## config.mk

```make
export PLATFORM = asap7
export DESIGN_NAME = tetris_move_scheduler_flat
export DESIGN_NICKNAME = d
export VERILOG_FILES = /design/src/rtl/tetris_move_scheduler_if.sv /design/src/rtl/tetris_move_scheduler.sv /design/src/flat_wrapper.sv
export SDC_FILE = /design/constraint.sdc
export NUM_CORES = 1
export LEC_CHECK = 0
export ABC_AREA = 0
export BUFFER_PORTS_ARGS = -buffer_cell BUFx4_ASAP7_75t_R
export CAP_MARGIN = 40
export CORE_MARGIN = 0.75
export CORE_UTILIZATION = 50
export CORNER = TC
export CTS_CLUSTER_SIZE = 8
export DETAILED_ROUTE_END_ITERATION = 10
export MAX_ROUTING_LAYER = M5
export PLACE_DENSITY = 0.78
export SLEW_MARGIN = 20
export SYNTH_ARGS = -nofsm -noshare
export SYNTH_HDL_FRONTEND = slang
export SYNTH_SLANG_ARGS = --single-unit
```

## constraint.sdc

```tcl
# times in ps, capacitances in fF
create_clock -name clkSelect -period 340 [get_ports clkSelect]
set_input_delay 34 -clock clkSelect [delete_from_list [all_inputs] [get_ports clkSelect]]
set_output_delay 34 -clock clkSelect [all_outputs]
set_load 2 [all_outputs]
```

## src/rtl/tetris_move_scheduler_if.sv

```systemverilog
// Board-datapath bus between the move scheduler (master) and the board canvas (slave):
// collision query, lock/clear handshakes and the committed piece position.
interface tetris_move_scheduler_if;
  logic        query_valid;
  logic [4:0]  query_x;
  logic [4:0]  query_y;
  logic        query_hit;
  logic        lock_valid;
  logic        clear_req;
  logic        clear_done;
  logic [2:0]  lines_in;
  logic [4:0]  piece_x;
  logic [4:0]  piece_y;
  logic [15:0] piece_shape;

  modport master (
    output query_valid, query_x, query_y, lock_valid, clear_req,
           piece_x, piece_y, piece_shape,
    input  query_hit, clear_done, lines_in
  );

  modport slave (
    input  query_valid, query_x, query_y, lock_valid, clear_req,
           piece_x, piece_y, piece_shape,
    output query_hit, clear_done, lines_in
  );
endinterface

```

## src/rtl/tetris_move_scheduler.sv

```systemverilog
// Falling-piece sequencer: arbitrates gravity/left/right requests onto one collision-query
// port, commits accepted moves, locks landed pieces, requests row clears and respawns.
module tetris_move_scheduler #(
  parameter int COLS    = 10,
  parameter int ROWS    = 16,
  parameter int X_SPAWN = 3
) (
  input  logic                           clkSelect,
  input  logic                           reset,
  input  logic                           start,
  input  logic                           tick,
  input  logic                           left_req,
  input  logic                           right_req,
  input  logic [15:0]                    shape_in,
  tetris_move_scheduler_if.master        board,
  output logic                           piece_active,
  output logic                           game_over,
  output logic [15:0]                    lines_total
);

  if (X_SPAWN < 0 || X_SPAWN + 4 > COLS || ROWS > 31) begin : g_bad_params
    $error("tetris_move_scheduler: spawn column or playfield size out of range");
  end

  typedef enum logic [3:0] {
    S_IDLE, S_SPAWN, S_SPAWN_CHK, S_WAIT, S_QUERY, S_RESOLVE, S_LOCK, S_CLEAR, S_OVER
  } state_t;

  typedef enum logic [1:0] {OP_TICK, OP_LEFT, OP_RIGHT} op_t;

  state_t      r_state;
  op_t         r_op;
  logic        r_chk_phase;
  logic        r_pend_t, r_pend_l, r_pend_r;
  logic [4:0]  r_x, r_y, r_qx, r_qy;
  logic [15:0] r_shape;
  logic [15:0] r_lines;
  logic        r_qvalid, r_lock, r_clear;

  logic        w_accept;
  logic        w_set_t, w_set_l, w_set_r;
  logic        w_svc_t, w_svc_l, w_svc_r;
  logic [16:0] w_lines_sum;

  always_comb begin
    w_accept    = (r_state != S_IDLE) && (r_state != S_OVER);
    w_set_t     = w_accept & tick;
    // Simultaneous left and right cancel each other out.
    w_set_l     = w_accept & left_req & ~right_req;
    w_set_r     = w_accept & right_req & ~left_req;
    w_svc_t     = (r_state == S_WAIT) & r_pend_t;
    w_svc_l     = (r_state == S_WAIT) & ~r_pend_t & r_pend_l;
    w_svc_r     = (r_state == S_WAIT) & ~r_pend_t & ~r_pend_l & r_pend_r;
    w_lines_sum = {1'b0, r_lines} + {14'd0, board.lines_in};
  end

  always_ff @(posedge clkSelect) begin
    if (reset) begin
      r_state     <= S_IDLE;
      r_op        <= OP_TICK;
      r_chk_phase <= 1'b0;
      r_pend_t    <= 1'b0;
      r_pend_l    <= 1'b0;
      r_pend_r    <= 1'b0;
      r_x         <= 5'(X_SPAWN);
      r_y         <= '0;
      r_qx        <= 5'(X_SPAWN);
      r_qy        <= '0;
      r_shape     <= '0;
      r_lines     <= '0;
      r_qvalid    <= 1'b0;
      r_lock      <= 1'b0;
      r_clear     <= 1'b0;
    end else begin
      r_qvalid <= 1'b0;
      r_lock   <= 1'b0;
      r_clear  <= 1'b0;
      r_pend_t <= (r_pend_t & ~w_svc_t) | w_set_t;
      r_pend_l <= (r_pend_l & ~w_svc_l) | w_set_l;
      r_pend_r <= (r_pend_r & ~w_svc_r) | w_set_r;

      case (r_state)
        S_IDLE: begin
          if (start) r_state <= S_SPAWN;
        end
        S_SPAWN: begin
          r_shape     <= shape_in;
          r_x         <= 5'(X_SPAWN);
          r_y         <= '0;
          r_qx        <= 5'(X_SPAWN);
          r_qy        <= '0;
          r_qvalid    <= 1'b1;
          r_chk_phase <= 1'b0;
          r_state     <= S_SPAWN_CHK;
        end
        S_SPAWN_CHK: begin
          // First cycle carries the query, second cycle sees the board's answer.
          if (!r_chk_phase) r_chk_phase <= 1'b1;
          else              r_state     <= board.query_hit ? S_OVER : S_WAIT;
        end
        S_WAIT: begin
          if (w_svc_t) begin
            r_op     <= OP_TICK;
            r_qx     <= r_x;
            r_qy     <= r_y + 5'd1;
            r_qvalid <= 1'b1;
            r_state  <= S_QUERY;
          end else if (w_svc_l) begin
            r_op     <= OP_LEFT;
            r_qx     <= r_x - 5'd1;
            r_qy     <= r_y;
            r_qvalid <= 1'b1;
            r_state  <= S_QUERY;
          end else if (w_svc_r) begin
            r_op     <= OP_RIGHT;
            r_qx     <= r_x + 5'd1;
            r_qy     <= r_y;
            r_qvalid <= 1'b1;
            r_state  <= S_QUERY;
          end
        end
        S_QUERY: begin
          r_state <= S_RESOLVE;
        end
        S_RESOLVE: begin
          if (!board.query_hit) begin
            r_x     <= r_qx;
            r_y     <= r_qy;
            r_state <= S_WAIT;
          end else if (r_op == OP_TICK) begin
            r_lock  <= 1'b1;
            r_state <= S_LOCK;
          end else begin
            r_state <= S_WAIT;
          end
        end
        S_LOCK: begin
          r_pend_l <= 1'b0;
          r_pend_r <= 1'b0;
          r_clear  <= 1'b1;
          r_state  <= S_CLEAR;
        end
        S_CLEAR: begin
          if (board.clear_done) begin
            r_lines <= w_lines_sum[16] ? 16'hFFFF : w_lines_sum[15:0];
            r_state <= S_SPAWN;
          end
        end
        S_OVER: begin
          r_state <= S_OVER;
        end
        default: r_state <= S_IDLE;
      endcase
    end
  end

  assign board.query_valid = r_qvalid;
  assign board.query_x     = r_qx;
  assign board.query_y     = r_qy;
  assign board.lock_valid  = r_lock;
  assign board.clear_req   = r_clear;
  assign board.piece_x     = r_x;
  assign board.piece_y     = r_y;
  assign board.piece_shape = r_shape;
  assign piece_active      = (r_state == S_WAIT) || (r_state == S_QUERY) || (r_state == S_RESOLVE);
  assign game_over         = (r_state == S_OVER);
  assign lines_total       = r_lines;

endmodule

```

## src/flat_wrapper.sv

```systemverilog
// flat-port wrapper written by rule: the top's interface ports become plain ports
module tetris_move_scheduler_flat 
#(
  parameter int COLS    = 10,
  parameter int ROWS    = 16,
  parameter int X_SPAWN = 3
)
  (clkSelect, reset, start, tick, left_req, right_req, shape_in, piece_active, game_over, lines_total, board_query_valid, board_query_x, board_query_y, board_lock_valid, board_clear_req, board_piece_x, board_piece_y, board_piece_shape, board_query_hit, board_clear_done, board_lines_in);
  tetris_move_scheduler_if board_i ();
  input  logic clkSelect;
  input  logic reset;
  input  logic start;
  input  logic tick;
  input  logic left_req;
  input  logic right_req;
  input  logic [15:0] shape_in;
  output logic piece_active;
  output logic game_over;
  output logic [15:0] lines_total;
  output wire logic [$bits(board_i.query_valid)-1:0] board_query_valid;
  output wire logic [$bits(board_i.query_x)-1:0] board_query_x;
  output wire logic [$bits(board_i.query_y)-1:0] board_query_y;
  output wire logic [$bits(board_i.lock_valid)-1:0] board_lock_valid;
  output wire logic [$bits(board_i.clear_req)-1:0] board_clear_req;
  output wire logic [$bits(board_i.piece_x)-1:0] board_piece_x;
  output wire logic [$bits(board_i.piece_y)-1:0] board_piece_y;
  output wire logic [$bits(board_i.piece_shape)-1:0] board_piece_shape;
  input wire logic [$bits(board_i.query_hit)-1:0] board_query_hit;
  input wire logic [$bits(board_i.clear_done)-1:0] board_clear_done;
  input wire logic [$bits(board_i.lines_in)-1:0] board_lines_in;
  assign board_query_valid = board_i.query_valid;
  assign board_query_x = board_i.query_x;
  assign board_query_y = board_i.query_y;
  assign board_lock_valid = board_i.lock_valid;
  assign board_clear_req = board_i.clear_req;
  assign board_piece_x = board_i.piece_x;
  assign board_piece_y = board_i.piece_y;
  assign board_piece_shape = board_i.piece_shape;
  assign board_i.query_hit = board_query_hit;
  assign board_i.clear_done = board_clear_done;
  assign board_i.lines_in = board_lines_in;
  tetris_move_scheduler #(.COLS(COLS), .ROWS(ROWS), .X_SPAWN(X_SPAWN)) u_core (.clkSelect(clkSelect), .reset(reset), .start(start), .tick(tick), .left_req(left_req), .right_req(right_req), .shape_in(shape_in), .board(board_i), .piece_active(piece_active), .game_over(game_over), .lines_total(lines_total));
endmodule
```

## asap7_excerpts/config.mk

```make
# Excerpt of asap7/config.mk
# A value set with ?= is a default, which the design's own settings replace.
export DONT_USE_CELLS          = *x1p*_ASAP7* *xp*_ASAP7*
export DONT_USE_CELLS          += SDF* ICG*
export MIN_ROUTING_LAYER       ?= M2
export MIN_CLK_ROUTING_LAYER   ?= M4
export MAX_ROUTING_LAYER       ?= M7
```

## asap7_excerpts/tech.lef

```lef
# Excerpt of asap7/lef/asap7_tech_1x_201209.lef
LAYER M2
  TYPE ROUTING ;
  DIRECTION HORIZONTAL ;
  WIDTH 0.018 ;
  PITCH 0.045 0.036 ;
END M2
LAYER M3
  TYPE ROUTING ;
  DIRECTION VERTICAL ;
  PITCH 0.036 ;
  WIDTH 0.018 ;
END M3
LAYER M4
  TYPE ROUTING ;
  DIRECTION HORIZONTAL ;
  PITCH 0.048 ;
  WIDTH 0.024 ;
END M4
LAYER M5
  TYPE ROUTING ;
  DIRECTION VERTICAL ;
  PITCH 0.048 ;
  WIDTH 0.024 ;
END M5
LAYER M6
  TYPE ROUTING ;
  DIRECTION HORIZONTAL ;
  PITCH 0.064 ;
  WIDTH 0.032 ;
END M6
LAYER M7
  TYPE ROUTING ;
  DIRECTION VERTICAL ;
  PITCH 0.064 ;
  WIDTH 0.032 ;
  TYPE ROUTING ;
  DIRECTION VERTICAL ;
END M7
# Excerpt of asap7/lef/asap7sc7p5t_28_R_1x_220121a.lef
SITE asap7sc7p5t
  CLASS CORE ;
  SIZE 0.054 BY 0.270 ;
END asap7sc7p5t
```

## asap7_excerpts/setRC.tcl

```tcl
# Excerpt of asap7/setRC.tcl
# kohm/um and fF/um, for estimates until the routed wires are extracted.
set_layer_rc -layer M2 -resistance 4.62311E-02 -capacitance 1.84542E-01
set_layer_rc -layer M3 -resistance 3.63251E-02 -capacitance 1.53955E-01
set_layer_rc -layer M4 -resistance 2.03083E-02 -capacitance 1.89434E-01
set_layer_rc -layer M5 -resistance 1.93005E-02 -capacitance 1.71593E-01
set_layer_rc -layer M6 -resistance 1.18619E-02 -capacitance 1.76146E-01
set_layer_rc -layer M7 -resistance 1.25311E-02 -capacitance 1.47030E-01
set_wire_rc -signal -resistance 3.23151E-02 -capacitance 1.73323E-01
set_wire_rc -clock -resistance 5.13971E-02 -capacitance 1.44549E-01
```

## asap7_excerpts/cells.lib

```liberty
/* An excerpt, not the whole library; the values are those that the flow read. It holds, for a
   selection of cell families, the type with the most instances after synthesis (run 1). Some cells
   of the worst setup path after layout (run 1) are included. Delay tables are given for some arcs
   of that path, cut to the rows and columns near its slews and loads. Of an arc's conditions, only
   those that set its delay on the path are kept. All files have the units and conditions of the
   first. Other cells, attributes and tables are omitted. */
/* asap7/lib/NLDM/asap7sc7p5t_INVBUF_RVT_TT_nldm_220122.lib.gz */
library (asap7sc7p5t_INVBUF_RVT_TT_nldm_211120) {
  delay_model : table_lookup;
  capacitive_load_unit (1,ff);
  leakage_power_unit : "1pW";
  time_unit : "1ps";
  voltage_unit : "1V";
  nom_temperature : 25;
  nom_voltage : 0.7;
  operating_conditions (PVT_0P7V_25C) {
    process : 1;
    temperature : 25;
    voltage : 0.7;
  }
  cell (INVx1_ASAP7_75t_R) {
    area : 0.04374;
    leakage_power () {
      value : 51.1588;
    }
    pin (Y) {
      direction : output;
      function : "!A";
      max_capacitance : 46.08;
    }
    pin (A) {
      direction : input;
      capacitance : 0.619928;
    }
  }
}
/* asap7/lib/NLDM/asap7sc7p5t_SEQ_RVT_TT_nldm_220123.lib */
library (asap7sc7p5t_SEQ_RVT_TT_nldm_220123) {
  cell (DFFHQNx1_ASAP7_75t_R) {
    area : 0.2916;
    leakage_power () {
      value : 229.737;
    }
    pin (QN) {
      direction : output;
      function : "IQN";
      max_capacitance : 46.08;
    }
    pin (CLK) {
      direction : input;
      capacitance : 0.474736;
    }
    pin (D) {
      direction : input;
      capacitance : 0.558822;
    }
    ff (IQN,IQNN) {
      clocked_on : "CLK";
      next_state : "!D";
    }
  }
}
/* asap7/lib/NLDM/asap7sc7p5t_SIMPLE_RVT_TT_nldm_211120.lib.gz */
library (asap7sc7p5t_SIMPLE_RVT_TT_nldm_211120) {
  lu_table_template (delay_template_7x7_x1) {
    variable_1 : input_net_transition;
    variable_2 : total_output_net_capacitance;
  }
  cell (AND2x2_ASAP7_75t_R) {
    area : 0.08748;
    leakage_power () {
      value : 149.786;
    }
    pin (Y) {
      direction : output;
      function : "(A * B)";
      max_capacitance : 92.16;
    }
    pin (A) {
      direction : input;
      capacitance : 0.483326;
    }
    pin (B) {
      direction : input;
      capacitance : 0.526322;
    }
  }
  cell (AND3x1_ASAP7_75t_R) {
    area : 0.08748;
    pin (Y) {
      direction : output;
      function : "(A * B * C)";
      max_capacitance : 46.08;
      timing () {
        related_pin : "B";
        timing_sense : positive_unate;
        timing_type : combinational;
        cell_rise (delay_template_7x7_x1) {
          index_1 ("10, 20, 40");
          index_2 ("0.72, 1.44, 2.88");
          values ( \
            "24.1001, 27.8392, 34.2918", \
            "26.3619, 30.0796, 36.5231", \
            "30.2558, 34.1009, 40.6426" \
          );
        }
      }
    }
    pin (A) {
      direction : input;
      capacitance : 0.589755;
    }
    pin (B) {
      direction : input;
      capacitance : 0.553015;
    }
    pin (C) {
      direction : input;
      capacitance : 0.55229;
    }
  }
  cell (FAx1_ASAP7_75t_R) {
    area : 0.20412;
    pin (CON) {
      direction : output;
      function : "(!A * !B) + (!A * !CI) + (!B * !CI)";
      max_capacitance : 46.08;
      timing () {
        related_pin : "CI";
        timing_sense : negative_unate;
        timing_type : combinational;
        when : "(A * !B)";
        cell_fall (delay_template_7x7_x1) {
          index_1 ("20, 40, 80");
          index_2 ("0.72, 1.44");
          values ( \
            "18.8853, 23.1991", \
            "24.4416, 29.6789", \
            "31.9266, 38.7484" \
          );
        }
      }
    }
    pin (SN) {
      direction : output;
      function : "(A * B * !CI) + (A * !B * CI) + (!A * B * CI) + (!A * !B * !CI)";
      max_capacitance : 46.08;
    }
    pin (A) {
      direction : input;
      capacitance : 1.82696;
    }
    pin (B) {
      direction : input;
      capacitance : 1.99671;
    }
    pin (CI) {
      direction : input;
      capacitance : 1.49446;
    }
  }
  cell (OR2x2_ASAP7_75t_R) {
    area : 0.08748;
    leakage_power () {
      value : 150.186;
    }
    pin (Y) {
      direction : output;
      function : "(A) + (B)";
      max_capacitance : 92.16;
    }
    pin (A) {
      direction : input;
      capacitance : 0.506717;
    }
    pin (B) {
      direction : input;
      capacitance : 0.520764;
    }
  }
  cell (OR3x1_ASAP7_75t_R) {
    area : 0.08748;
    pin (Y) {
      direction : output;
      function : "(A) + (B) + (C)";
      max_capacitance : 46.08;
      timing () {
        related_pin : "C";
        timing_sense : positive_unate;
        timing_type : combinational;
        cell_fall (delay_template_7x7_x1) {
          index_1 ("10, 20");
          index_2 ("1.44, 2.88, 5.76");
          values ( \
            "32.6708, 38.621, 48.8835", \
            "34.7543, 40.6799, 50.9759" \
          );
        }
      }
    }
    pin (A) {
      direction : input;
      capacitance : 0.591509;
    }
    pin (B) {
      direction : input;
      capacitance : 0.553062;
    }
    pin (C) {
      direction : input;
      capacitance : 0.553348;
    }
  }
  cell (XNOR2x2_ASAP7_75t_R) {
    area : 0.16038;
    pin (Y) {
      direction : output;
      function : "(A * B) + (!A * !B)";
      max_capacitance : 92.16;
      timing () {
        related_pin : "B";
        timing_sense : positive_unate;
        timing_type : combinational;
        when : "A";
        cell_rise (delay_template_7x7_x1) {
          index_1 ("5, 10, 20");
          index_2 ("1.44, 2.88, 5.76");
          values ( \
            "22.3553, 26.1395, 32.61", \
            "23.8582, 27.6292, 34.0974", \
            "27.1661, 30.9165, 37.3785" \
          );
        }
      }
    }
    pin (A) {
      direction : input;
      capacitance : 0.972655;
    }
    pin (B) {
      direction : input;
      capacitance : 0.940348;
    }
  }
}
```

# ---- Word-level counts from Yosys, hierarchy flattened
# Index checks and enable logic that the tools add are counted.
dict set report word_totals {
  wordCells 108
  inputBits 27
  ff_bits 65
  output_inout_bits 57
}
dict set report classes {
  n_eq_ne 14
  n_bitwise 25
  n_reduce_logical 17
  muxes 33
  add_sub_neg 4
}
# cell n
set ops {}
lappend ops {{$mux W5} 8}
lappend ops {{$pmux W5 S2} 4}
lappend ops {{$pmux W4 S9} 1}
lappend ops {{$mux W4} 8}
lappend ops {{$add A16 B3 Y17} 1}
lappend ops {{$eq A4 B3 Y1 const B} 4}
lappend ops {{$mux W16} 1}
lappend ops {{$and A1 B1 Y1} 13}
lappend ops {{$add A5 B1 Y5 const B} 2}
lappend ops {{$not A1 Y1} 9}
lappend ops {{$eq A4 B2 Y1 const B} 2}
lappend ops {{$reduce_and A2 Y1} 4}
lappend ops {{$mux W2} 3}
lappend ops {{$ne A2 B2 Y1 const B} 3}
lappend ops {{$reduce_bool A2 Y1} 3}
lappend ops {{$mux W1} 5}
lappend ops {{$sub A5 B1 Y5 const B} 1}
lappend ops {{$eq A4 B1 Y1 const B} 1}
lappend ops {{$eq A4 B4 Y1 const B} 1}
lappend ops {{$logic_not A4 Y1} 1}
lappend ops {{$ne A4 B1 Y1 const B} 1}
lappend ops {{$ne A4 B4 Y1 const B} 1}
lappend ops {{$pmux W1 S2} 2}
lappend ops {{$reduce_and A4 Y1} 1}
lappend ops {{other kinds (10)} 13}

# ---- Logic depth before layout (Yosys ltp)
# Gate-level depths: netlist (run 1).
dict set report depth {
  word_depth 8
  mapped_depth 11
  mapped_depth_nobuf 10
}

# ---- Worst setup path after synthesis (run 1)
# OpenSTA, ideal clock, no wires.
dict set report synth_path {
  path_kind {register to register}
  start {reg u_core.r_state[1]}
  end {reg u_core.r_qx[3] (netlist: u_core.board.query_x[3])}
  arrival_ps 375.3
  required_time_ps 319.7
  path_buffers 1
  stages_incl_launch_ff 12
  setup_slack_ps -55.6
  setup_time_ps 20.3
  synth_period_minus_slack_ps 395.6
  path_cell_list {DFFHQNx1 -> NOR2x1 -> NAND2x2 -> OR3x1 -> BUFx3 -> FAx1 -> FAx1 -> XOR2x2 -> AND2x2 -> XNOR2x2 -> AO21x1 -> AND3x1}
}
dict set report synth_between {
  elab_chain_cells 6
  elab_cells_between_ends 13
  cone_classes {3 x eq/ne; 3 x mux; 5 x bitwise; 2 x reduce/logical}
}
# element line_no
set synth_lines {}
lappend synth_lines {{from (decl)} tetris_move_scheduler.sv:31} ;# state_t r_state;
lappend synth_lines {{from (signal assigned)} tetris_move_scheduler.sv:99} ;# else r_state <= board.query_hit ? S_OVER : S_WAIT;
lappend synth_lines {{$eq A4 B2 Y1} --}
lappend synth_lines {{$and A1 B1 Y1} {tetris_move_scheduler.sv:52, tetris_move_scheduler.sv:53}}
lappend synth_lines {{$and A1 B1 Y1 (on tied branches)} {tetris_move_scheduler.sv:53, tetris_move_scheduler.sv:52}}
lappend synth_lines {{$and A1 B1 Y1 / $mux W5 (equally long branches)} {tetris_move_scheduler.sv:53, tetris_move_scheduler.sv:108}}
lappend synth_lines {{$ne A4 B1 Y1 (no source line) / $mux W5 (equally long branches)} --}
lappend synth_lines {{$reduce_and A2 Y1 (no source line) / $pmux W5 S2 (equally long branches)} --}
lappend synth_lines {{to (signal assigned)} tetris_move_scheduler.sv:67} ;# r_qx <= 5'(X_SPAWN);
lappend synth_lines {{to (signal assigned)} tetris_move_scheduler.sv:90} ;# r_qx <= 5'(X_SPAWN);
lappend synth_lines {{to (signal assigned)} tetris_move_scheduler.sv:104} ;# r_qx <= r_x;
lappend synth_lines {{to (decl)} tetris_move_scheduler.sv:35} ;# logic [4:0] r_x, r_y, r_qx, r_qy;
# Parallel ways exist; a longest one is shown, timed or not.
# A chain may end at the register's enable or synchronous reset.

# ---- Final worst setup path (run 1)
# Same ends and word-level chain as after synthesis.

# ---- Use of the excerpt's cells after synthesis (run 1)
# cell_type n total_area_um2
set synth_cell_usage {}
lappend synth_cell_usage {INVx1 76 3.324}
lappend synth_cell_usage {DFFHQNx1 65 18.954}
lappend synth_cell_usage {AND2x2 26 2.274}
lappend synth_cell_usage {OR2x2 25 2.187}
lappend synth_cell_usage {OR3x1 21 1.837}
lappend synth_cell_usage {AND3x1 14 1.225}
lappend synth_cell_usage {XNOR2x2 11 1.764}
lappend synth_cell_usage {FAx1 4 0.816}
lappend synth_cell_usage {{other types (23)} 145 15.440}
lappend synth_cell_usage {{all cells} 387 47.822}

# ---- Cell delays on the worst setup path of the routed design (run 1)
# Loads are pin plus wire capacitance. Wire resistance can move a delay away from a plain table lookup.
dict set report layout_path_start {
  path_kind {register to register}
  launch_clk_at_ps 61.9
}
# cell_type arc edge_in_out input_wire_delay_ps input_slew_ps load_cap_fF arc_delay_ps t_out_ps
set layout_path_arcs {}
lappend layout_path_arcs {DFFHQNx2 CLK->QN rise->fall 0.0 34.3 2.86 71.9 133.8}
lappend layout_path_arcs {NOR2x2 B->Y fall->rise 0.2 30.1 2.91 18.3 152.3}
lappend layout_path_arcs {NAND2x2 B->Y rise->fall 0.2 22.4 1.46 10.7 163.2}
lappend layout_path_arcs {OR3x1 C->Y fall->fall 0.1 11.9 2.78 38.4 201.8}
lappend layout_path_arcs {FAx1 A->CON fall->rise 0.3 26.4 2.45 39.3 241.4}
lappend layout_path_arcs {FAx1 CI->CON rise->fall 0.2 64.3 1.03 31.6 273.2}
lappend layout_path_arcs {XOR2x2 B->Y fall->rise 0.1 37.0 0.54 40.3 313.6}
lappend layout_path_arcs {AND2x2 B->Y rise->rise 0.0 9.4 1.00 19.7 333.4}
lappend layout_path_arcs {XNOR2x2 B->Y rise->rise 0.1 10.2 0.70 22.0 355.4}
lappend layout_path_arcs {AO21x1 A2->Y rise->rise 0.1 10.1 0.68 18.2 373.7}
lappend layout_path_arcs {AND3x1 B->Y rise->rise 0.1 11.8 0.74 24.6 398.3}
dict set report layout_path_end {
  arrival_ps 398.3
  required_time_ps 390.5
  setup_slack_ps -7.9
}

==> results of run 1 <==
## metrics by stage
stage,utilization (%),hold slack (ps),std cells,TNS (ps)
after floorplan,-,40.35,387,-431.3
after global placement,64.38,63.31,544,-1.549
after detailed placement,64.38,63.32,544,-8.970
after CTS,67.41,5.190,564,-11.57
after global routing,67.92,3.338,568,-145.4
final,67.92,7.804,568,-10.73
## registers in the layout, summed over array words and instances, names as in the netlist
register                  count
u_core.lines_total           16
u_core.board.piece_x          5
u_core.board.query_x          5
u_core.board.piece_y          5
u_core.r_pend_t               1
u_core.r_chk_phase            1
u_core.board.clear_req        1
u_core.board.query_valid      1
u_core.r_op                   2
u_core.r_state                4
u_core.board.query_y          5
u_core.board.piece_shape     16
u_core.board.lock_valid       1
u_core.r_pend_l               1
u_core.r_pend_r               1
## per-layer routing
layer / up-vias / global-route usage (%) / share of wire, %
M1: 1470 / - / -
M5: 0 / 3.859 / 5.1
M2: 1922 / 20.31 / 38
M3: 191 / 18.36 / 48
M4: 51 / 2.552 / 8.3
M7: - / - / 0
M6: 0 / - / 0
## cell type report
cell class	count	share of cell area [%]
Inverter	78	5.562
Clock buffer	16	3.973
Tap cell	70	3.272
Sequential cell	65	30.40
Timing Repair Buffer	114	18.23
Multi-Input combinational cell	225	38.56
## layout by cell type (no fill, tap or decap), types with 2 or more instances in the layout
master / count
BUFx4_ASAP7_75t_R: 83
INVx1_ASAP7_75t_R: 75
DFFHQNx1_ASAP7_75t_R: 64
AND2x2_ASAP7_75t_R: 26
OR2x2_ASAP7_75t_R: 25
BUFx3_ASAP7_75t_R: 24
OA211x2_ASAP7_75t_R: 22
OR3x1_ASAP7_75t_R: 20
NAND2x1_ASAP7_75t_R: 17
AOI21x1_ASAP7_75t_R: 15
AND3x1_ASAP7_75t_R: 14
BUFx2_ASAP7_75t_R: 13
AO21x1_ASAP7_75t_R: 11
XNOR2x2_ASAP7_75t_R: 11
OAI22x1_ASAP7_75t_R: 11
OAI21x1_ASAP7_75t_R: 8
AO32x1_ASAP7_75t_R: 8
NOR2x1_ASAP7_75t_R: 7
OR4x1_ASAP7_75t_R: 5
OR5x1_ASAP7_75t_R: 4
FAx1_ASAP7_75t_R: 4
BUFx6f_ASAP7_75t_R: 4
OA21x2_ASAP7_75t_R: 3
BUFx24_ASAP7_75t_R: 3
NAND2x2_ASAP7_75t_R: 2
INVx2_ASAP7_75t_R: 2
AND4x1_ASAP7_75t_R: 2
AO22x1_ASAP7_75t_R: 2
XOR2x2_ASAP7_75t_R: 2
NOR3x1_ASAP7_75t_R: 2
BUFx4f_ASAP7_75t_R: 2
## worst paths after layout
| path | from | to | slack [ps] | cells past startpoint |
|---|---|---|---|---|
| max | u_core.r_state[1] | u_core.board.query_x[3] | -8 | 10 |
| min reg2reg | u_core.r_op[1] | u_core.r_op[1] | 64 | 2 |
| min | reset | u_core.r_op[0] | 8 | 2 |
| max reg2reg | u_core.r_state[1] | u_core.board.query_x[3] | -8 | 10 |
## report_power, final
part | internal, W | switching (W) | total, W | leakage [nW]
clock network | 0.000139 | 0.0000836 | 0.000223 | 3.41
logic | 0.000163 | 0.000164 | 0.000327 | 49.9
registers | 0.000292 | 0.0000172 | 0.000309 | 14.4
total | 0.000594 | 0.000264 | 0.000859 | 67.7
## cell families after synthesis
group	after synthesis	synth area share (%)
fa+ha+maj	4	1.707
compound gates	81	19.79
xor+xnor	13	4.360
simple gates	127	24.18
buf+inv	97	10.34
flops	65	39.63
## timing repair
action                                  in CTS  in global routing
pin swaps                                    3                  8
resized for setup                            1                  3
gates cloned                                 1                  0
hold buffers                                 3                  0
endpoints found under the setup margin       6                 15
setup buffers                                0                  4
endpoints found under the hold margin        3                  0
## worst max-delay path: cells and delay by family, from the launching register on
kind	cells	cell delay, ps
simple gates	5	112
flops	1	72
compound gates	1	18
fa+ha+maj	2	71
xor+xnor	2	62
==> results.yml, run 1 <==
status:
  run_status: "complete, but fails checks"
  violations: "negative setup slack"
die:
  die_w_um: 11.28
  start_util_pct: 52.06
  floorplan.core_area_um2: 91.85
  io_pins: 84
  die_area_um2: 127.2
  die_h_um: 11.28
  rows: 35
power:
  static_leakage_nw: 67.66
  finalPower_w: 0.0008586
  vdd_ir_drop_max_mv: 5.035
  power-per-cell-area_nw_per_um2: 13760
detailed_routing:
  m4RoutedLength_um: 76
  firstDrtPassIters: 3
  drt-wirelength-per-cell_um: 1.614
  avgViaCountPerCell: 6.398
  routed-wl-m3_um: 440
  post-route-drc-count: 0
  vias: 3634
  postRouteWirelength_um: 917
  detail_route.iter0.violations: 76
  detail-route-antenna-nets: 0
  m2_wirelength_um: 352
cells_and_area:
  multi_input_area_um2: 24.06
  area.growth.synth_to_final_pct: 30.46
  fillCellCount: 477
  final_design_area_no_fill_um2: 62.39
  final-seq-area_um2: 18.97
  diodes: 0
  design.final.nets: 524
  drive_above_1_share_pct: 45.58
sta:
  final_max_tran_viols: 0
  period_share_pct: 102.3
  worstMarginPinSlew_ps: 122.2
  timing.max_slew.rel_slack_pct: 61.82
  finalSetupViolations: 6
  max_clock_freq_mhz: 2875
  grt_setup_unrepaired: "true"
  setup_ws_post_layout_ps: -7.880
  fin_skew_ps: 6.036
  final_hold_viol_count: 0
  finalCriticalPeriod_ps: 347.9
worst_setup_path:
  data_arrival_time_of_the_critical_path_ps: 398
  setup.worst_path.start_class: "register"
  cp_max_fo: 2
  cpPeakStageDelay_ps: 72
  crit_top_cell: "FAx1_ASAP7_75t_R"
  worstPathRequired_ps: 390
  critical-path-slowest-cell: "DFFHQNx2_ASAP7_75t_R"
  endpoint_kind: "register"
  path_cells: "NOR2x2 > NAND2x2 > OR3x1 > FAx1 > FAx1 > XOR2x2 > AND2x2 > XNOR2x2 > AO21x1 > AND3x1"
  worst-setup-path-type: "reg -> reg"
yosys:
  netlist_instances: 387
  synth_sequential_area_ratio_pct: 39.63
  synth_area_um2: 47.82
  ys_async_sr_fraction_pct: 0
  yosys-top-cells-count: "INVx1_ASAP7_75t_R (76), DFFHQNx1_ASAP7_75t_R (65), AND2x2_ASAP7_75t_R (26)"
  flop_and_latch_count_out_of_synthesis: 65
  synth_top_flop_cell: "DFFHQNx1_ASAP7_75t_R"
  ys_top_cells_by_area: "DFFHQNx1_ASAP7_75t_R (40%), INVx1_ASAP7_75t_R (7.0%), OA211x2_ASAP7_75t_R (5.4%)"
  synth_nets: 418
  synth_top_area_share_pct: 39.63
  synth_top_cell_by_area: "DFFHQNx1_ASAP7_75t_R"
  post-synth-top-count-cell: "INVx1_ASAP7_75t_R"
  synthDistinctLibCells: 31
  syn_avg_cell_area_um2: 0.1236
  synthesis.yosys.warnings: 1
grt:
  grt_residual_overflow: 0
  grt_usage_pct: 12.02
  grt_pass1_wl_mm: 1.517
  grt_max_degree: 22
  first_global_vias: 3593
placed_design:
  place.gp.congestion: 0.5861
  port-buffer-count: 83
  postPlaceCellArea_um2: 59.14
  detail_placement_hpwl_um: 674.5
  dpl_worst_slack_ps: -8.970
clocking:
  clock_tree.root_cell: "BUFx2_ASAP7_75t_R"
  clock_tree.buffer_depth: 2
  worst_setup_hold_path_clk_slew_ps: 35
  clock_latency_at_the_later_pin_of_the_worst_skew_pair_ps: 62
  cts_made_buffers: 9
  tritoncts: "built"
  cts_num_sinks: 65
  h-tree-depth: 3
worst_hold_path:
  hp-class: "in -> reg"
run:
  max_cap_violations: 0
(Power assumes the default switching activity.)
==> inputs of run 2 (changes only) <==
==> constraint.sdc (replaced) <==
# times in ps, capacitances in fF
create_clock -name clkSelect -period 340 [get_ports clkSelect]
set_input_delay 17 -clock clkSelect [delete_from_list [all_inputs] [get_ports clkSelect]]
set_output_delay 17 -clock clkSelect [all_outputs]
set_load 2 [all_outputs]
==> run 2 against run 1 <==
The flow still finishes with violations (negative setup slack). Clock skew decreased by 0.40 ps. Sequential power about the same. Via count decreased by 1.0%. Hold slack got worse by 0.86 ps. Utilization decreased by 0.97 points. Count of clock-buffer cells in the layout decreased by 2. Setup slack got worse by 1.4 ps. Critical path depth unchanged. Clock power decreased by 37%. First-iteration DRC count increased by 18%. Sequential cell count unchanged.
==> results.yml, run 2 (synthesis results as in run 1) <==
status:
  run_status: "complete, but fails checks"
  violations: "negative setup slack"
cells_and_area:
  area.growth.synth_to_final_pct: 28.60
  drive_above_1_share_pct: 45.91
  design.final.nets: 528
  fillCellCount: 489
  mostFrequentLayoutCell: "BUFx4_ASAP7_75t_R"
  layout_common_cells: "BUFx4_ASAP7_75t_R (83), INVx1_ASAP7_75t_R (75), DFFHQNx1_ASAP7_75t_R (64), AND2x2_ASAP7_75t_R (26), OR2x2_ASAP7_75t_R (25)"
  diodes: 0
sta:
  fin_skew_ps: 5.637
  period_share_pct: 102.7
  timing.max_slew.rel_slack_pct: 60.40
  final_max_tran_viols: 0
  fin_tns_setup_ps: -9.635
  setup_ws_post_layout_ps: -9.268
  grt_setup_unrepaired: "true"
  final_hold_viol_count: 0
  finalSetupViolations: 3
  worstMarginPinSlew_ps: 126.7
  finalCriticalPeriod_ps: 349.3
  max_clock_freq_mhz: 2863
detailed_routing:
  avgViaCountPerCell: 6.299
  firstDrtPassIters: 4
  drt-wirelength-per-cell_um: 1.616
  vias: 3597
  post-route-drc-count: 0
  detail-route-antenna-nets: 0
  postRouteWirelength_um: 923
  detail_route.iter0.violations: 90
grt:
  first_global_vias: 3584
  grt_pass1_wl_mm: 1.530
  grt_util_m3_pct: 18.51
  grt_util_m4_pct: 2.907
  grt_usage_pct: 12.09
  grt_max_degree: 22
  grt_residual_overflow: 0
  grt.busiest_layer: "M2"
  use_m2_pct: 20.51
clocking:
  cts_made_buffers: 9
  cts_num_sinks: 65
  tritoncts: "built"
  worst_setup_hold_path_clk_slew_ps: 32
  clock_tree.buffer_depth: 2
  clock_tree.root_cell: "BUFx2_ASAP7_75t_R"
  h-tree-depth: 3
  clock_latency_at_the_later_pin_of_the_worst_skew_pair_ps: 62
worst_setup_path:
  worstPathRequired_ps: 390
  crit_buf_inv: 0
  endpoint_kind: "register"
  cp_max_fo: 3
  crit_top_cell: "FAx1_ASAP7_75t_R"
  data_arrival_time_of_the_critical_path_ps: 399
  cpPeakStageDelay_ps: 71
  path_cells: "NOR2x2 > NAND2x2 > OR3x1 > FAx1 > FAx1 > XOR2x2 > AND2x2 > XNOR2x2 > AO21x1 > AND3x1"
  worst-setup-path-type: "reg -> reg"
  critical-path-slowest-cell: "DFFHQNx2_ASAP7_75t_R"
  setup.worst_path.start_class: "register"
  cpLargestDelayFamily: "simple AND/OR/NAND/NOR gates"
power:
  vdd_ir_drop_max_mv: 3.349
  power-per-cell-area_nw_per_um2: 12680
  static_leakage_nw: 65.74
  finalPower_w: 0.0007796
die:
  die_w_um: 11.28
  die_h_um: 11.28
  floorplan.core_area_um2: 91.85
  start_util_pct: 52.06
  io_pins: 84
  die_area_um2: 127.2
  rows: 35
run:
  max_cap_violations: 0
placed_design:
  place.gp.congestion: 0.5839
  port-buffer-count: 83
  detail_placement_hpwl_um: 679.9
worst_hold_path:
  hp-class: "in -> reg"
## run 2: final timing paths
| path | depth (start not counted) | startpoint | slack (ps) | endpoint |
|---|---|---|---|---|
| worst max-delay path | 10 | u_core.r_state[1] | -9 | u_core.board.query_x[3] |
| worst min-delay path | 3 | reset | 7 | u_core.r_op[0] |
| worst max register to register | 10 | u_core.r_state[1] | -9 | u_core.board.query_x[3] |
| worst min register to register | 2 | u_core.r_op[1] | 63 | u_core.r_op[1] |
## run 2: cell type report
cell class | instances | area, um2 | area share [%]
inverter | 78 | 3.470 | 5.642
tap | 70 | 2.041 | 3.319
multi-input combinational | 225 | 24.06 | 39.12
clock inverter | 1 | 0.07290 | 0.1185
clock buffer | 14 | 1.327 | 2.157
timing repair buffer | 118 | 11.56 | 18.80
sequential | 65 | 18.97 | 30.84
## run 2: stage by stage
step	utilization (%)	cell area, um2	instances	hold WS (ps)	setup WS, ps
2_1_floorplan	-	47.92	387	23.35	-43.62
3_3_place_gp	64.25	59.02	544	50.27	-1.665
3_5_place_dp	64.25	59.02	544	50.22	-4.930
4_1_cts	66.57	61.15	569	6.001	-6.934
5_1_grt	66.95	61.50	571	4.995	-20.79
6_report	66.95	61.50	571	6.942	-9.268
## run 2: per-layer routing
metal	vias up	wire length [um]	share of wire, %
M7	-	0	0
M6	0	0	0
M5	0	42	4.6
M4	58	76	8.2
M3	188	451	49
M2	1874	352	38
M1	1477	-	-
## run 2: worst register-to-register path, stage delays in order, from the launching register on
cell	delay, ps
DFFHQNx2_ASAP7_75t_R	71
NOR2x2_ASAP7_75t_R	18
NAND2x2_ASAP7_75t_R	11
OR3x1_ASAP7_75t_R	36
FAx1_ASAP7_75t_R	42
FAx1_ASAP7_75t_R	34
XOR2x2_ASAP7_75t_R	41
AND2x2_ASAP7_75t_R	20
XNOR2x2_ASAP7_75t_R	22
AO21x1_ASAP7_75t_R	18
AND3x1_ASAP7_75t_R	25
## run 2: timing repair
| action | in CTS | in global routing |
|---|---|---|
| setup buffers | 0 | 1 |
| endpoints found under the setup margin | 1 | 14 |
| hold endpoints to repair | 20 | 0 |
| hold buffers | 10 | 0 |
| cloned | 0 | 1 |
| resized for setup | 0 | 4 |
| pin swaps | 0 | 8 |
## run 2: where the power goes
part	internal (W)	leakage [nW]	switching [W]	total (W)
sequential	0.000292	14.4	0.0000172	0.000309
combinational	0.000165	49.8	0.000166	0.000331
clock	0.0000611	1.54	0.0000784	0.000140
total	0.000518	65.7	0.000262	0.000780
==> inputs of run 3 (changes only) <==
Settings changed: CORE_MARGIN 0.75 to 1.5, CORE_UTILIZATION 50 to 30, PLACE_DENSITY 0.78 to not set.
==> run 3 against run 2 <==
First-iteration DRC count rose by 38%. Routed wire length grew 17%. Design area up 2.2%. The flow now finishes without violations. Clock power grew 40%. Critical path type unchanged. Largest power group unchanged.
==> results.yml, run 3 (synthesis results as in run 1) <==
status:
  run_status: "complete, no violations"
clocking:
  worst_setup_hold_path_clk_slew_ps: 21
  cts_num_sinks: 65
  clock_tree.root_cell: "BUFx4_ASAP7_75t_R"
  clock_latency_at_the_later_pin_of_the_worst_skew_pair_ps: 63
  tritoncts: "built"
  h-tree-depth: 3
  cts_made_buffers: 9
  clock_tree.buffer_depth: 2
die:
  io_pins: 84
  start_util_pct: 30.60
  die_w_um: 15.63
  rows: 46
  die_area_um2: 244.1
  die_h_um: 15.63
  floorplan.core_area_um2: 156.3
worst_setup_path:
  cp_max_fo: 2
  worstPathRequired_ps: 391
  r2r-end: "u_core.board.query_x[3]"
  crit_top_cell: "FAx1_ASAP7_75t_R"
  crit_path_end: "u_core.board.query_x[3]"
  endpoint_kind: "register"
  cpLargestDelayFamily: "simple AND/OR/NAND/NOR gates"
  setup.worst_path.start_class: "register"
  path_cells: "NOR2x2 > NAND2x2 > OR3x1 > FAx1 > FAx1 > XOR2x2 > AND2x2 > XNOR2x2 > AO21x1 > AND3x1"
  critical_path.reg2reg.startpoint: "u_core.r_state[1]"
  ff_to_ff_setup_slack_ps: 2
  worst-setup-path-type: "reg -> reg"
  critical_path_depth: 10
  critical-path-slowest-cell: "DFFHQNx2_ASAP7_75t_R"
  cp-startpoint: "u_core.r_state[1]"
  data_arrival_time_of_the_critical_path_ps: 390
  reg2regPathDepth: 10
  crit_buf_inv: 0
  cpPeakStageDelay_ps: 68
cells_and_area:
  fillCellCount: 770
  layoutNonFillerInstCount: 594
  multi_input_area_um2: 24.06
  area.growth.synth_to_final_pct: 31.43
  layout_common_cells: "BUFx4_ASAP7_75t_R (92), INVx1_ASAP7_75t_R (75), DFFHQNx1_ASAP7_75t_R (64), AND2x2_ASAP7_75t_R (26), OR2x2_ASAP7_75t_R (25)"
  design.final.nets: 528
  final_core_utilization_pct: 40.22
  drive_above_1_share_pct: 46.02
  diodes: 0
  final-seq-area_um2: 18.97
  mostFrequentLayoutCell: "BUFx4_ASAP7_75t_R"
detailed_routing:
  detail_route.iter0.violations: 124
  m2_wirelength_um: 464
  firstDrtPassIters: 4
  detail-route-antenna-nets: 0
  avgViaCountPerCell: 6.167
  drt-wirelength-per-cell_um: 1.818
  post-route-drc-count: 0
  vias: 3663
  routed-wl-m3_um: 462
  m4RoutedLength_um: 100
  postRouteWirelength_mm: 1.080
power:
  finalPower_w: 0.0008358
  static_leakage_nw: 67.17
  vdd_ir_drop_max_mv: 2.665
  power-per-cell-area_nw_per_um2: 13300
sta:
  fin_tns_setup_ps: 0
  finalSetupViolations: 0
  final_max_tran_viols: 0
  fin_skew_ps: 3.784
  period_share_pct: 99.55
  max_clock_freq_mhz: 2955
  timing.max_slew.rel_slack_pct: 66.74
  final_hold_viol_count: 0
  worstMarginPinSlew_ps: 106.4
  finalCriticalPeriod_ps: 338.5
  hold-worst-slack_ps: 4.348
  grt_setup_unrepaired: "true"
grt:
  grt_usage_pct: 7.023
  first_global_vias: 3429
  grt_max_degree: 48
  grt_residual_overflow: 0
  grt_pass1_wl_mm: 1.676
placed_design:
  dp.cells: 564
  detail_placement_hpwl_um: 785.3
  port-buffer-count: 83
  place.gp.congestion: 0.5726
run:
  max_cap_violations: 0
worst_hold_path:
  hp-class: "in -> reg"
[run 3: how the worst min path moves through the flow]
stage / from / end / slack, ps / depth (start not counted)
2_1_floorplan: tick / u_core.r_pend_t / 23 / 2
3_3_place_gp: tick / u_core.r_pend_t / 50 / 3
3_5_place_dp: tick / u_core.r_pend_t / 50 / 3
4_1_cts: board_query_hit / u_core.r_state[3] / 0.8 / 3
5_1_grt: board_query_hit / u_core.r_state[3] / 0.2 / 3
6_report: board_query_hit / u_core.r_state[3] / 4 / 3
[run 3: repair_timing]
action,in CTS,in global routing
gates resized for setup,0,5
setup buffers,2,2
gates cloned,0,1
pin swaps,1,12
hold endpoints to repair,18,0
endpoints found under the setup margin,12,13
hold buffers,9,0
[run 3: stage by stage]
stage / setup WS (ps) / area (um2)
2_1_floorplan: -43.62 / 47.92
3_3_place_gp: -1.799 / 59.49
3_5_place_dp: -6.741 / 59.49
4_1_cts: -0.2860 / 62.42
5_1_grt: -13.24 / 62.85
6_report: 1.545 / 62.85
[run 3: cell type report]
type	instances	area share, %
Multi-Input combinational cell	225	38.27
Sequential cell	65	30.18
Timing Repair Buffer	118	18.42
Clock buffer	16	3.340
Tap cell	92	4.268
Inverter	78	5.521
[run 3: tightest hold or removal path, cell delays in order]
cell,delay (ps)
BUFx4_ASAP7_75t_R,24
AO32x1_ASAP7_75t_R,24
AND3x1_ASAP7_75t_R,16
[run 3: layer usage]
layer	share of wire [%]	up-vias	GRT usage, %
M1	-	1478	-
M2	43	1945	12.47
M3	43	198	9.385
M4	9.3	42	2.469
M5	4.8	0	2.308
M6	0	0	-
M7	0	-	-
[run 3: power by group]
| part | internal, W | total [W] | switching [W] | leakage (nW) |
|---|---|---|---|---|
| Sequential | 0.000293 | 0.000310 | 0.0000169 | 14.4 |
| Combinational | 0.000165 | 0.000331 | 0.000166 | 50.0 |
| Clock | 0.000115 | 0.000196 | 0.0000806 | 2.75 |
| Total | 0.000572 | 0.000836 | 0.000264 | 67.2 |
